**src/rtl/crc8_frame_arbiter_pkg.sv**
```systemverilog
// -----------------------------------------------------------------------------
// crc8_frame_arbiter_pkg
// Shared definitions for the two-requester CRC-8 frame arbiter:
//   - arb_state_t       : arbiter FSM state encoding (IDLE / RUN / DONE)
//   - CRC8_POLY_DEFAULT : default generator polynomial (x^8 implicit)
//   - CRC8_INIT_DEFAULT : default CRC preset loaded at frame start
//   - NUM_REQ           : number of requesters
//   - crc8_step()       : one byte of MSB-first, unreflected CRC-8
// -----------------------------------------------------------------------------
package crc8_frame_arbiter_pkg;

  localparam int         NUM_REQ           = 2;
  localparam logic [7:0] CRC8_POLY_DEFAULT = 8'h07;
  localparam logic [7:0] CRC8_INIT_DEFAULT = 8'h00;

  typedef enum logic [1:0] {
    ST_IDLE = 2'd0,
    ST_RUN  = 2'd1,
    ST_DONE = 2'd2
  } arb_state_t;

  // Feeds one byte MSB-first through the CRC register. No input/output
  // reflection and no final XOR.
  function automatic logic [7:0] crc8_step(input logic [7:0] crc,
                                           input logic [7:0] din,
                                           input logic [7:0] poly);
    logic [7:0] c;
    logic [7:0] d;
    logic       fb;
    // NOTE: blocking assignments are correct here: each unrolled iteration
    // must see the result of the previous one, all within a single evaluation.
    c = crc;
    d = din;
    for (int i = 0; i < 8; i++) begin
      fb = c[7] ^ d[7];
      c  = {c[6:0], 1'b0} ^ (fb ? poly : 8'h00);
      d  = {d[6:0], 1'b0};
    end
    return c;
  endfunction

endpackage

```
**src/rtl/crc8_frame_arbiter_accum.sv**
```systemverilog
// -----------------------------------------------------------------------------
// crc8_accum
// Running CRC-8 register for the arbiter datapath.
//   clk   : system clock, rising edge
//   reset : asynchronous, active-high; presets crc to INIT
//   clear : synchronous preset to INIT (start of a frame)
//   en    : fold din into the CRC this cycle (ignored while clear is high)
//   din   : byte to accumulate
//   crc   : current CRC value
// -----------------------------------------------------------------------------
module crc8_accum
  import crc8_frame_arbiter_pkg::*;
#(
  parameter logic [7:0] POLY = CRC8_POLY_DEFAULT,
  parameter logic [7:0] INIT = CRC8_INIT_DEFAULT
) (
  input  logic       clk,
  input  logic       reset,
  input  logic       clear,
  input  logic       en,
  input  logic [7:0] din,
  output logic [7:0] crc
);

  logic [7:0] r_crc;

  // NOTE: state registers use non-blocking assignments so every flop samples
  // pre-edge values regardless of block ordering.
  always_ff @(posedge clk or posedge reset) begin
    if (reset) begin
      r_crc <= INIT;
    end else if (clear) begin
      r_crc <= INIT;
    end else if (en) begin
      r_crc <= crc8_step(r_crc, din, POLY);
    end
  end

  assign crc = r_crc;

endmodule

```
**src/rtl/crc8_frame_arbiter.sv**
```systemverilog
// -----------------------------------------------------------------------------
// crc8_frame_arbiter
// Round-robin arbiter between two byte-stream requesters. The granted
// requester streams one frame; its bytes are folded into a CRC-8 and the
// final CRC is reported with a one-cycle crc_valid pulse.
//   clk, reset           : clock (rising edge), async active-high reset
//   reqN_valid/data/last : requester N byte stream (N = 0, 1)
//   reqN_ready           : byte accepted when high together with reqN_valid
//   crc_out              : CRC of the last completed frame (held)
//   crc_valid            : one-cycle pulse qualifying crc_out / crc_id
//   crc_id               : requester that owned the completed frame (held)
//   busy                 : high whenever the FSM is not IDLE
// -----------------------------------------------------------------------------
module crc8_frame_arbiter
  import crc8_frame_arbiter_pkg::*;
#(
  parameter logic [7:0] POLY = CRC8_POLY_DEFAULT,
  parameter logic [7:0] INIT = CRC8_INIT_DEFAULT
) (
  input  logic       clk,
  input  logic       reset,
  input  logic       req0_valid,
  input  logic [7:0] req0_data,
  input  logic       req0_last,
  output logic       req0_ready,
  input  logic       req1_valid,
  input  logic [7:0] req1_data,
  input  logic       req1_last,
  output logic       req1_ready,
  output logic [7:0] crc_out,
  output logic       crc_valid,
  output logic       crc_id,
  output logic       busy
);

  arb_state_t         r_state;
  logic               r_grant;
  logic               r_last_grant;
  logic [NUM_REQ-1:0] r_ready;
  logic [7:0]         r_crc_out;
  logic               r_crc_valid;
  logic               r_crc_id;
  logic               r_busy;

  logic               w_valid;
  logic               w_last;
  logic [7:0]         w_din;
  logic               w_any_valid;
  logic               w_grant_next;
  logic               w_clear;
  logic               w_fire;
  logic [7:0]         w_crc;
  logic [7:0]         w_crc_next;

  // Only the granted requester's stream reaches the datapath; the other
  // requester is invisible until the frame completes.
  assign w_valid     = r_grant ? req1_valid : req0_valid;
  assign w_last      = r_grant ? req1_last  : req0_last;
  assign w_din       = r_grant ? req1_data  : req0_data;
  assign w_any_valid = req0_valid | req1_valid;

  // On a tie, the requester not granted last wins; a lone requester wins
  // regardless of history.
  assign w_grant_next = (req0_valid & req1_valid) ? ~r_last_grant : req1_valid;

  assign w_clear = (r_state == ST_IDLE) & w_any_valid;
  assign w_fire  = (r_state == ST_RUN) & w_valid & r_ready[r_grant];

  crc8_accum #(
    .POLY (POLY),
    .INIT (INIT)
  ) u_accum (
    .clk   (clk),
    .reset (reset),
    .clear (w_clear),
    .en    (w_fire),
    .din   (w_din),
    .crc   (w_crc)
  );

  // crc_out must include the last byte, which the accumulator only absorbs
  // on the same edge, so the final value is computed ahead here.
  assign w_crc_next = crc8_step(w_crc, w_din, POLY);

  always_ff @(posedge clk or posedge reset) begin
    if (reset) begin
      r_state      <= ST_IDLE;
      r_grant      <= 1'b0;
      r_last_grant <= 1'b1;
      r_ready      <= '0;
      r_crc_out    <= 8'h00;
      r_crc_valid  <= 1'b0;
      r_crc_id     <= 1'b0;
      r_busy       <= 1'b0;
    end else begin
      case (r_state)
        ST_IDLE: begin
          if (w_any_valid) begin
            r_grant               <= w_grant_next;
            r_last_grant          <= w_grant_next;
            r_ready               <= '0;
            r_ready[w_grant_next] <= 1'b1;
            r_busy                <= 1'b1;
            r_state               <= ST_RUN;
          end
        end
        ST_RUN: begin
          // A low granted valid simply stalls here; there is no timeout.
          if (w_fire && w_last) begin
            r_ready     <= '0;
            r_crc_out   <= w_crc_next;
            r_crc_id    <= r_grant;
            r_crc_valid <= 1'b1;
            r_state     <= ST_DONE;
          end
        end
        ST_DONE: begin
          r_crc_valid <= 1'b0;
          r_busy      <= 1'b0;
          r_state     <= ST_IDLE;
        end
        default: begin
          r_ready     <= '0;
          r_crc_valid <= 1'b0;
          r_busy      <= 1'b0;
          r_state     <= ST_IDLE;
        end
      endcase
    end
  end

  assign req0_ready = r_ready[0];
  assign req1_ready = r_ready[1];
  assign crc_out    = r_crc_out;
  assign crc_valid  = r_crc_valid;
  assign crc_id     = r_crc_id;
  assign busy       = r_busy;

endmodule

```
**config.mk**
```make
export PLATFORM = ihp-sg13g2
export DESIGN_NAME = crc8_frame_arbiter
export DESIGN_NICKNAME = d
export VERILOG_FILES = /design/src/rtl/crc8_frame_arbiter_pkg.sv /design/src/rtl/crc8_frame_arbiter_accum.sv /design/src/rtl/crc8_frame_arbiter.sv
export SDC_FILE = /design/constraint.sdc
export NUM_CORES = 1
export LEC_CHECK = 0
export ABC_AREA = 1
export BUFFER_PORTS_ARGS = -buffer_cell sg13g2_buf_2
export CAP_MARGIN = 20
export CORE_ASPECT_RATIO = 1.1
export CORE_MARGIN = 20
export CORE_UTILIZATION = 45
export CTS_CLUSTER_SIZE = 6
export DETAILED_ROUTE_END_ITERATION = 16
export PLACE_DENSITY = 0.68
export SLEW_MARGIN = 10
export SYNTH_ARGS = -nofsm -noshare
export SYNTH_HDL_FRONTEND = slang
export SYNTH_SLANG_ARGS = --single-unit
```
**constraint.sdc**
```tcl
create_clock -name clk -period 1.5 [get_ports clk]
set_clock_uncertainty 0.2 [all_clocks]
set_input_delay 0.3 -clock clk [delete_from_list [all_inputs] [get_ports clk]]
set_output_delay 0.3 -clock clk [all_outputs]
set_load 0.03 [all_outputs]
```
==> flow_metrics.env, run 1 <==
export IMPL_outcome="finished, final reports clean"
export IMPL_final_core_util_pct=54.7
export IMPL_syn_avg_cell_area_um2=13.0
export IMPL_ys_top_cells_by_area="dfrbpq_1 44%, nand2_1 28%, nand3_1 11%, xnor2_1 4.2%, inv_1 2.9%"
export IMPL_netSwitchingFraction_pct=38.5
export IMPL_power_leakage_nw=175
export IMPL_drt_pass1_iter_count=4
export IMPL_hp_class="register to register"
export IMPL_avgViaCountPerCell=5.30
export IMPL_drt_wl_total_um=5320
export IMPL_switchingPower_mw=1.23
export IMPL_clkPwrFrac_pct=9.0
export IMPL_crit_type="register to register"
export IMPL_cts_buffers=5
export IMPL_ys_seq_elements=25
export IMPL_path_clk_slew_ns=0.05
export IMPL_grt_max_degree=9
export IMPL_layout_common_cells="107 x nand2_1, 37 x buf_2, 34 x nand3_1"
export IMPL_gp_congestion=0.491
export IMPL_synth_area_leader_cell="dfrbpq_1"
export IMPL_tns_ns=0
export IMPL_floorplan_initialDensity_pct=47.2
export IMPL_diodes=0
export IMPL_finalMaxSlewViolations=0
export IMPL_worst_pin_slew_ns=0.194
export IMPL_synth_top_area_share_pct=43.9
export IMPL_drcViolationCount=0
export IMPL_synth_cell_type_count=15
export IMPL_finalCritPeriodShare_pct=89.7
export IMPL_die_y_um=123
export IMPL_n_tap_cell=0
export IMPL_cp_top_family="simple AND/OR/NAND/NOR gates"
export IMPL_rsz0062_at_grt="no"
export IMPL_power_frac_comb_pct=46.1
export IMPL_die_w_um=115
export IMPL_critical_path_required_ns=1.38
export IMPL_synth_comb_area_leader="simple AND/OR/NAND/NOR gates"
export IMPL_timing_fmax_mhz=743
export IMPL_die_area_mm2=0.0141
export IMPL_stdcell_count=267
export IMPL_drive_gt1_share_pct=18.0
export IMPL_grtUsagemetal3_pct=8.57
export IMPL_grt_pass1_vias=1441
export IMPL_crit_slowest_cell="dfrbpq_2"
export IMPL_grt_overflow=0
export IMPL_cts_tree="built"
export IMPL_cp_cell_sequence="buf_1, nand2_1, nand2_1, xnor2_1, nand2_1, nand2_1, nand2_1, nand3_1, nand2_1"
export IMPL_crit_path_frequent_cell="nand2_1"
export IMPL_clkSinkCount=25
export IMPL_holdWs_ns=0.0957
export IMPL_fanout_violations=0
export IMPL_port_buffer_count=34
export IMPL_synth_xor_area_share_pct=4.69
export IMPL_synth_mux_area_share_pct=0
export IMPL_clk_latency_ns=0.20
export IMPL_ctsLongestPathBuffers=2
export IMPL_rows=21
export IMPL_critPathLaunchType="register"
export IMPL_synth_simple_gate_area_share_pct=41.2
export IMPL_cp_max_fo=7
export IMPL_avgRoutedWirePerCell_um=19.9
export IMPL_ys_warn_count=1
export IMPL_vias=1415
export IMPL_dp_cells=259
export IMPL_p_seq_share_pct=44.9
export IMPL_htree_levels=2
export IMPL_setup_ws_ns=0.155
export IMPL_pre_cts_ws_ns=0.0831
export IMPL_grt_busiest_layer="Metal2"
export IMPL_slew_headroom_pct=92.3
export IMPL_path_buf_inv=1
export IMPL_syn_num_nets=237
export IMPL_clockRootBuffer="buf_4"
export IMPL_maxCapViolations=0
export IMPL_ys_seq_area_share_pct=43.9
export IMPL_hpwl_um=4420
export IMPL_netlist_instances=215
export IMPL_p_int_mw=1.96
export IMPL_area_growth_pct=16.0
export IMPL_worstPathArrival_ns=1.23
export IMPL_final_antenna_net_count=0
export IMPL_max_stage_delay_ns=0.25
export IMPL_coreArea_mm2=0.00591
export IMPL_drtIter0Drc=68
export IMPL_mostFrequentLayoutCell="nand2_1"
export IMPL_nets=288
export IMPL_antenna_found_initial=0
export IMPL_period_minus_slack_ns=1.35
export IMPL_synth_compound_area_share_pct=4.49
export IMPL_grt_util_metal4_pct=0
export IMPL_setup_violations=0
export IMPL_power_per_cell_area_mw_per_mm2=989
export IMPL_grt_pass1_wl_um=8910
export IMPL_use_metal2_pct=14.4
export IMPL_grt_usage_pct=5.63
export IMPL_io_pins=35
export IMPL_end_kind="register"
export IMPL_hold_viol=0
export IMPL_ir_drop_v=0.0145
export IMPL_mappedNetlistArea_mm2=0.00279
-- tightest hold or removal path: stages, from the launching register on --
cell and delay (ns):
dfrbpq_1 0.18, nand2_1 0.04, nand2_1 0.04
-- through the flow --
| stage | cell area [µm²] | total power [mW] |
|---|---|---|
| after detailed placement | 3140 | 2.93 |
| after floorplan | 2790 | 2.53 |
| final | 3230 | 3.20 |
| after global placement | 3140 | 2.93 |
| after CTS | 3230 | 3.22 |
| after global routing | 3230 | 3.47 |
-- cell usage after synthesis (all sizes together) --
master  number
nand2b       3
nor2         4
nand2      107
o21ai        7
buf          2
xnor2        8
xor2         1
nand3       34
a21oi        4
a21o         2
dfrbpq      25
inv         18
-- power groups by stage --
| stage | combinational (mW) | sequential, mW | clock [mW] |
|---|---|---|---|
| 2_1_floorplan | 0.979 | 1.56 | 0 |
| 3_3_place_gp | 1.49 | 1.45 | 0 |
| 3_5_place_dp | 1.48 | 1.45 | 0 |
| 4_1_cts | 1.49 | 1.44 | 0.291 |
| 5_1_grt | 1.69 | 1.46 | 0.319 |
| 6_report | 1.47 | 1.44 | 0.286 |
-- state kept, by name (all words and copies together) (netlist names) --
signal	cells
crc_out	8
u_accum.crc	8
r_ready	2
r_state	2
busy	1
crc_id	1
crc_valid	1
r_grant	1
r_last_grant	1
-- per-layer routing --
layer   vias to the layer above  wire length, µm
Metal5                        -                0
Metal4                        0              109
Metal3                       28             2200
Metal2                      582             3010
Metal1                      805                -
-- timing repair --
item,4_1_cts,5_1_grt
setup buffers,0,0
setup endpoints to repair,0,13
hold buffers,0,0
gates resized for setup,0,1
-- cells by family (layout without fill, tap and decap cells) --
kind of cell,Yosys count,count (layout)
AO/OA/AOI/OAI,13,13
AND/OR/NAND/NOR,148,148
flip-flops,25,25
XOR/XNOR,9,9
buffers and inverters,20,72
-- cell type report --
class	instances	area (µm²)
Inverter	18	111
Fill cell	369	2670
Multi-Input combinational cell	170	1400
Sequential cell	25	1230
Clock buffer	5	72.6
Timing Repair Buffer	46	401
Clock inverter	3	16.3
-- worst paths after layout --
| check | from | end | slack (ns) | depth (start not counted) |
|---|---|---|---|---|
| max | r_grant | crc_out[3] | 0.15 | 9 |
| min | crc_out[6] | crc_out[6] | 0.1 | 2 |
| max reg2reg | r_grant | crc_out[3] | 0.15 | 9 |
| min reg2reg | crc_out[6] | crc_out[6] | 0.1 | 2 |
| max in group asynchronous | reset | crc_out[2] | 0.61 | 3 |
| min in group asynchronous | reset | crc_out[6] | 0.23 | 2 |
(Power assumes the default switching activity.)
==> inputs of run 2 (changes only) <==
==> constraint.sdc (replaced) <==
create_clock -name clk -period 1.4 [get_ports clk]
set_clock_uncertainty 0.2 [all_clocks]
set_input_delay 0.28 -clock clk [delete_from_list [all_inputs] [get_ports clk]]
set_output_delay 0.28 -clock clk [all_outputs]
set_load 0.03 [all_outputs]
==> run 2 against run 1 <==
Against the previous run: via count up 4.7%; sequential share of layout area down 1.6 points; fmax up 1.5%; register-to-register slack worse by 0.08 ns; sequential power up 6%; hold slack worse by 0.026 ns; power up 13%; combinational power up 20%; count of clock-buffer cells in the layout unchanged; die area unchanged; largest power group unchanged; highest routed layer unchanged.
==> flow_metrics.env, run 2 (same netlist as run 1, synthesis figures left out) <==
export IMPL_outcome="finished, final reports clean"
export IMPL_cts_tree="built"
export IMPL_fillCellCount=350
export IMPL_power_per_cell_area_mw_per_mm2=1070
export IMPL_setup_ws_ns=0.0748
export IMPL_worst_pin_slew_ns=0.224
export IMPL_maxCapViolations=0
export IMPL_clkPwrFrac_pct=8.5
export IMPL_antenna_found_initial=0
export IMPL_gp_congestion=0.492
export IMPL_clkSinkCount=25
export IMPL_worstPathArrival_ns=1.20
export IMPL_path_clk_slew_ns=0.05
export IMPL_avgViaCountPerCell=5.49
export IMPL_switchingPower_mw=1.39
export IMPL_power_mw=3.60
export IMPL_floorplan_initialDensity_pct=47.2
export IMPL_slew_headroom_pct=91.1
export IMPL_drive_gt1_share_pct=22.6
export IMPL_final_core_util_pct=57.1
export IMPL_critPathLaunchType="register"
export IMPL_layout_common_cells="99 x nand2_1, 36 x buf_2, 34 x nand3_1"
export IMPL_power_frac_comb_pct=48.9
export IMPL_cts_buffers=5
export IMPL_drtIter0Drc=73
export IMPL_cp_max_fo=7
export IMPL_die_area_mm2=0.0141
export IMPL_p_int_mw=2.21
export IMPL_setup_violations=0
export IMPL_grt_usage_pct=5.61
export IMPL_netSwitchingFraction_pct=38.6
export IMPL_vias=1482
export IMPL_final_antenna_net_count=0
export IMPL_clockRootBuffer="buf_4"
export IMPL_rows=21
export IMPL_register_area_mm2=0.00123
export IMPL_fanout_violations=0
export IMPL_multiInputGateArea_mm2=0.00143
export IMPL_n_tap_cell=0
export IMPL_hold_viol=0
export IMPL_drcViolationCount=0
export IMPL_io_pins=35
export IMPL_power_leakage_nw=174
export IMPL_hpwl_um=4400
export IMPL_timing_fmax_mhz=755
export IMPL_end_kind="register"
export IMPL_port_buffer_count=34
export IMPL_drt_wl_total_um=5540
export IMPL_area_growth_pct=20.9
export IMPL_finalMaxSlewViolations=0
export IMPL_hp_class="input pin to register"
export IMPL_grt_pass1_wl_um=8860
export IMPL_ir_drop_v=0.00816
export IMPL_die_y_um=123
export IMPL_p_seq_share_pct=42.5
export IMPL_tns_ns=0
export IMPL_ctsLongestPathBuffers=2
export IMPL_drt_pass1_iter_count=4
export IMPL_period_minus_slack_ns=1.33
export IMPL_pre_cts_ws_ns=-0.0223
export IMPL_die_w_um=115
export IMPL_htree_levels=2
export IMPL_finalCritPeriodShare_pct=94.7
export IMPL_mostFrequentLayoutCell="nand2_1"
export IMPL_grt_overflow=0
export IMPL_grt_pass1_vias=1478
export IMPL_clk_latency_ns=0.20
export IMPL_diodes=0
export IMPL_critical_path_required_ns=1.28
export IMPL_avgRoutedWirePerCell_um=20.5
export IMPL_coreArea_mm2=0.00591
export IMPL_crit_type="register to register"
export IMPL_grt_max_degree=9
export IMPL_nets=291
## run 2: worst max-delay path: stages (launching register included)
cell and delay, ns:
dfrbpq_2 0.22, inv_4 0.05, buf_4 0.11, nand2_1 0.07
nand2_1 0.07, xnor2_1 0.13, nand2_1 0.10, nand2_2 0.06
nand2_1 0.07, nand3_1 0.06, nand2_1 0.06
## run 2: layout make-up
cell class | count | area share (%)
clock inverters | 3 | 0.485
inverters | 18 | 3.28
repair buffers | 49 | 15.1
clock buffers | 5 | 2.15
multi-input cells | 170 | 42.5
flip-flops and latches | 25 | 36.4
## run 2: path summary, 6_finish.rpt
path,start,to,slack [ns],depth (start not counted)
hold / removal,req1_last,crc_id,0.07,3
max in group asynchronous,reset,r_ready[0],0.53,3
setup / recovery,r_grant,crc_out[3],0.07,10
hold reg to reg,crc_id,crc_id,0.09,2
min in group asynchronous,reset,r_ready[1],0.27,2
setup reg to reg,r_grant,crc_out[3],0.07,10
## run 2: per-stage QoR
step / std cells / area (µm²) / hold slack [ns]
after detailed placement: 258 / 3210 / 0.0837
final: 270 / 3370 / 0.0697
after CTS: 266 / 3300 / 0.0693
after global placement: 258 / 3210 / 0.0848
after floorplan: 215 / 2790 / 0.0707
after global routing: 270 / 3370 / 0.0742
## run 2: metal layers
| metal | up-vias | wire length [µm] | global-route usage (%) |
|---|---|---|---|
| Metal3 | 23 | 2250 | 8.33 |
| Metal4 | 0 | 187 | 0 |
| Metal5 | - | 0 | 0 |
| Metal1 | 811 | - | - |
| Metal2 | 648 | 3100 | 14.7 |
## run 2: repair_timing
| action | 4_1_cts | 5_1_grt |
|---|---|---|
| resized for setup | 2 | 9 |
| hold buffers | 0 | 0 |
| setup endpoints to repair | 5 | 14 |
| pin swaps | 1 | 8 |
| setup buffers | 0 | 4 |
## run 2: power by group through the flow
stage	sequential [mW]	clock [mW]	combinational, mW
after floorplan	1.67	0	1.05
after global placement	1.54	0	1.67
after detailed placement	1.55	0	1.66
after CTS	1.54	0.310	1.68
after global routing	1.56	0.337	1.98
final	1.53	0.307	1.76
==> inputs of run 3 (changes only) <==
--- a/config.mk
+++ b/config.mk
@@ -8,12 +8,14 @@
 export ABC_AREA = 1
 export BUFFER_PORTS_ARGS = -buffer_cell sg13g2_buf_2
 export CAP_MARGIN = 20
+export CELL_PAD_IN_SITES_DETAIL_PLACEMENT = 1
+export CELL_PAD_IN_SITES_GLOBAL_PLACEMENT = 1
 export CORE_ASPECT_RATIO = 1.1
 export CORE_MARGIN = 20
-export CORE_UTILIZATION = 45
+export CORE_UTILIZATION = 42
 export CTS_CLUSTER_SIZE = 6
 export DETAILED_ROUTE_END_ITERATION = 16
-export PLACE_DENSITY = 0.68
+export PLACE_DENSITY_LB_ADDON = 0.1
 export SLEW_MARGIN = 10
 export SYNTH_ARGS = -nofsm -noshare
 export SYNTH_HDL_FRONTEND = slang
==> run 3 against run 2 <==
Against the previous run: global-route usage up 0.46 points; hold slack gained 0.028 ns; register-to-register slack got worse by 0.04 ns; non-clock buffer count grew 13; highest routed layer unchanged.
==> flow_metrics.env, run 3 (same netlist as run 1, synthesis figures left out) <==
export IMPL_hp_class="input pin to register"
export IMPL_io_pins=35
export IMPL_maxCapViolations=0
export IMPL_setup_violations=0
export IMPL_slew_headroom_pct=91.8
export IMPL_diodes=0
export IMPL_die_w_um=118
export IMPL_port_buffer_count=34
export IMPL_area_growth_pct=26.0
export IMPL_period_minus_slack_ns=1.36
export IMPL_outcome="finished, final reports clean"
export IMPL_cp_cell_sequence="inv_4, buf_8, a21o_1, nand3_1, nor2_2, buf_2, nand3_1, nand2_1"
export IMPL_htree_levels=2
export IMPL_critPathLaunchType="register"
export IMPL_clk_latency_ns=0.20
export IMPL_use_metal2_pct=16.0
export IMPL_floorplan_initialDensity_pct=45.4
export IMPL_crit_slowest_cell="dfrbpq_2"
export IMPL_clockRootBuffer="buf_4"
export IMPL_drt_pass1_iter_count=4
export IMPL_final_antenna_net_count=0
export IMPL_rows=21
export IMPL_ctsLongestPathBuffers=2
export IMPL_mostFrequentLayoutCell="nand2_1"
export IMPL_fanout_violations=0
export IMPL_finalCritPeriodShare_pct=97.3
export IMPL_path_buf_inv=3
export IMPL_grtUsagemetal3_pct=9.14
export IMPL_grt_pass1_vias=1615
export IMPL_hold_viol=0
export IMPL_finalMaxSlewViolations=0
export IMPL_drt_wl_total_um=6670
export IMPL_power_mw=3.83
export IMPL_crit_path_frequent_cell="nand3_1"
export IMPL_layout_common_cells="89 x nand2_1, 38 x buf_2, 34 x nand3_1"
export IMPL_antenna_found_initial=0
export IMPL_grt_util_metal4_pct=0
export IMPL_drtIter0Drc=50
export IMPL_rsz0062_at_grt="yes"
export IMPL_tns_ns=0
export IMPL_drcViolationCount=0
export IMPL_grt_pass1_wl_um=10100
export IMPL_cp_top_family="simple AND/OR/NAND/NOR gates"
export IMPL_cts_buffers=5
export IMPL_worst_pin_slew_ns=0.206
export IMPL_coreArea_mm2=0.00613
export IMPL_ir_drop_v=0.0124
export IMPL_clkSinkCount=25
export IMPL_place_area_mm2=0.00323
export IMPL_avgViaCountPerCell=5.42
export IMPL_n_tap_cell=0
export IMPL_vias=1535
export IMPL_hpwl_um=5210
export IMPL_end_kind="register"
export IMPL_die_y_um=125
export IMPL_grt_busiest_layer="Metal2"
export IMPL_cp_max_fo=6
export IMPL_nets=304
export IMPL_path_clk_slew_ns=0.06
export IMPL_avgRoutedWirePerCell_um=23.6
export IMPL_grt_max_degree=9
export IMPL_crit_type="register to register"
export IMPL_max_stage_delay_ns=0.23
export IMPL_power_per_cell_area_mw_per_mm2=1090
export IMPL_fillCellCount=455
export IMPL_grt_overflow=0
export IMPL_cts_tree="built"
export IMPL_timing_fmax_mhz=734
export IMPL_die_area_mm2=0.0148
export IMPL_multiInputGateArea_mm2=0.00147
export IMPL_worstPathArrival_ns=1.23
export IMPL_gp_congestion=0.489
export IMPL_drive_gt1_share_pct=25.8
export IMPL_stdcell_area_mm2=0.00351
export IMPL_grt_usage_pct=6.07
export IMPL_register_area_mm2=0.00123
export IMPL_critical_path_required_ns=1.27
export IMPL_power_leakage_nw=154
==> run 3: final cells by class <==
class	instances	area share, %
Clock buffer	5	2.07
Clock inverter	3	0.465
Inverter	18	3.15
Multi-Input combinational cell	170	41.8
Sequential cell	25	34.9
Timing Repair Buffer	62	17.6
==> run 3: per-stage QoR <==
step | worst slack, ns | hold slack, ns | instances | utilization, %
floorplan | 0.184 | 0.0707 | 215 | -
global route | -0.0364 | 0.107 | 283 | 57.3
finish | 0.0372 | 0.0978 | 283 | 57.3
detailed placement | -0.0212 | 0.0858 | 262 | 52.6
CTS | 0.0241 | 0.0947 | 270 | 54.2
global placement | 0.0284 | 0.0796 | 262 | 52.6
==> run 3: path summary, 6_finish.rpt <==
check / start / endpoint / slack, ns / cells after the start
setup / recovery: r_grant / crc_out[7] / 0.04 / 8
hold / removal: req1_last / crc_id / 0.1 / 3
setup reg to reg: r_grant / crc_out[7] / 0.04 / 8
hold reg to reg: crc_out[4] / crc_out[4] / 0.1 / 2
max in group asynchronous: reset / u_accum.crc[6] / 0.52 / 3
min in group asynchronous: reset / crc_out[0] / 0.25 / 2
==> run 3: routing by layer <==
| layer | vias to the layer above | wire [µm] |
|---|---|---|
| Metal1 | 837 | - |
| Metal3 | 15 | 2560 |
| Metal4 | 0 | 148 |
| Metal2 | 683 | 3960 |
| Metal5 | - | 0 |
==> run 3: worst min-delay path: cells and delay by family <==
| kind | cells | cell delay, ns |
|---|---|---|
| buffers and inverters | 1 | 0.06 |
| AOI/OAI and AO/OA | 1 | 0.06 |
| and+or+nand+nor | 1 | 0.06 |
==> run 3: repair_timing <==
item	4_1_cts	5_1_grt
hold buffers	0	0
gates resized for setup	2	20
pin swaps	0	17
setup buffers	0	13
endpoints found under the setup margin	11	16
==> run 3: report_power, final <==
| group | internal, mW | switching (mW) | total, mW |
|---|---|---|---|
| Clock | 0.139 | 0.172 | 0.311 |
| Combinational | 0.791 | 1.19 | 1.98 |
| Sequential | 1.40 | 0.135 | 1.54 |
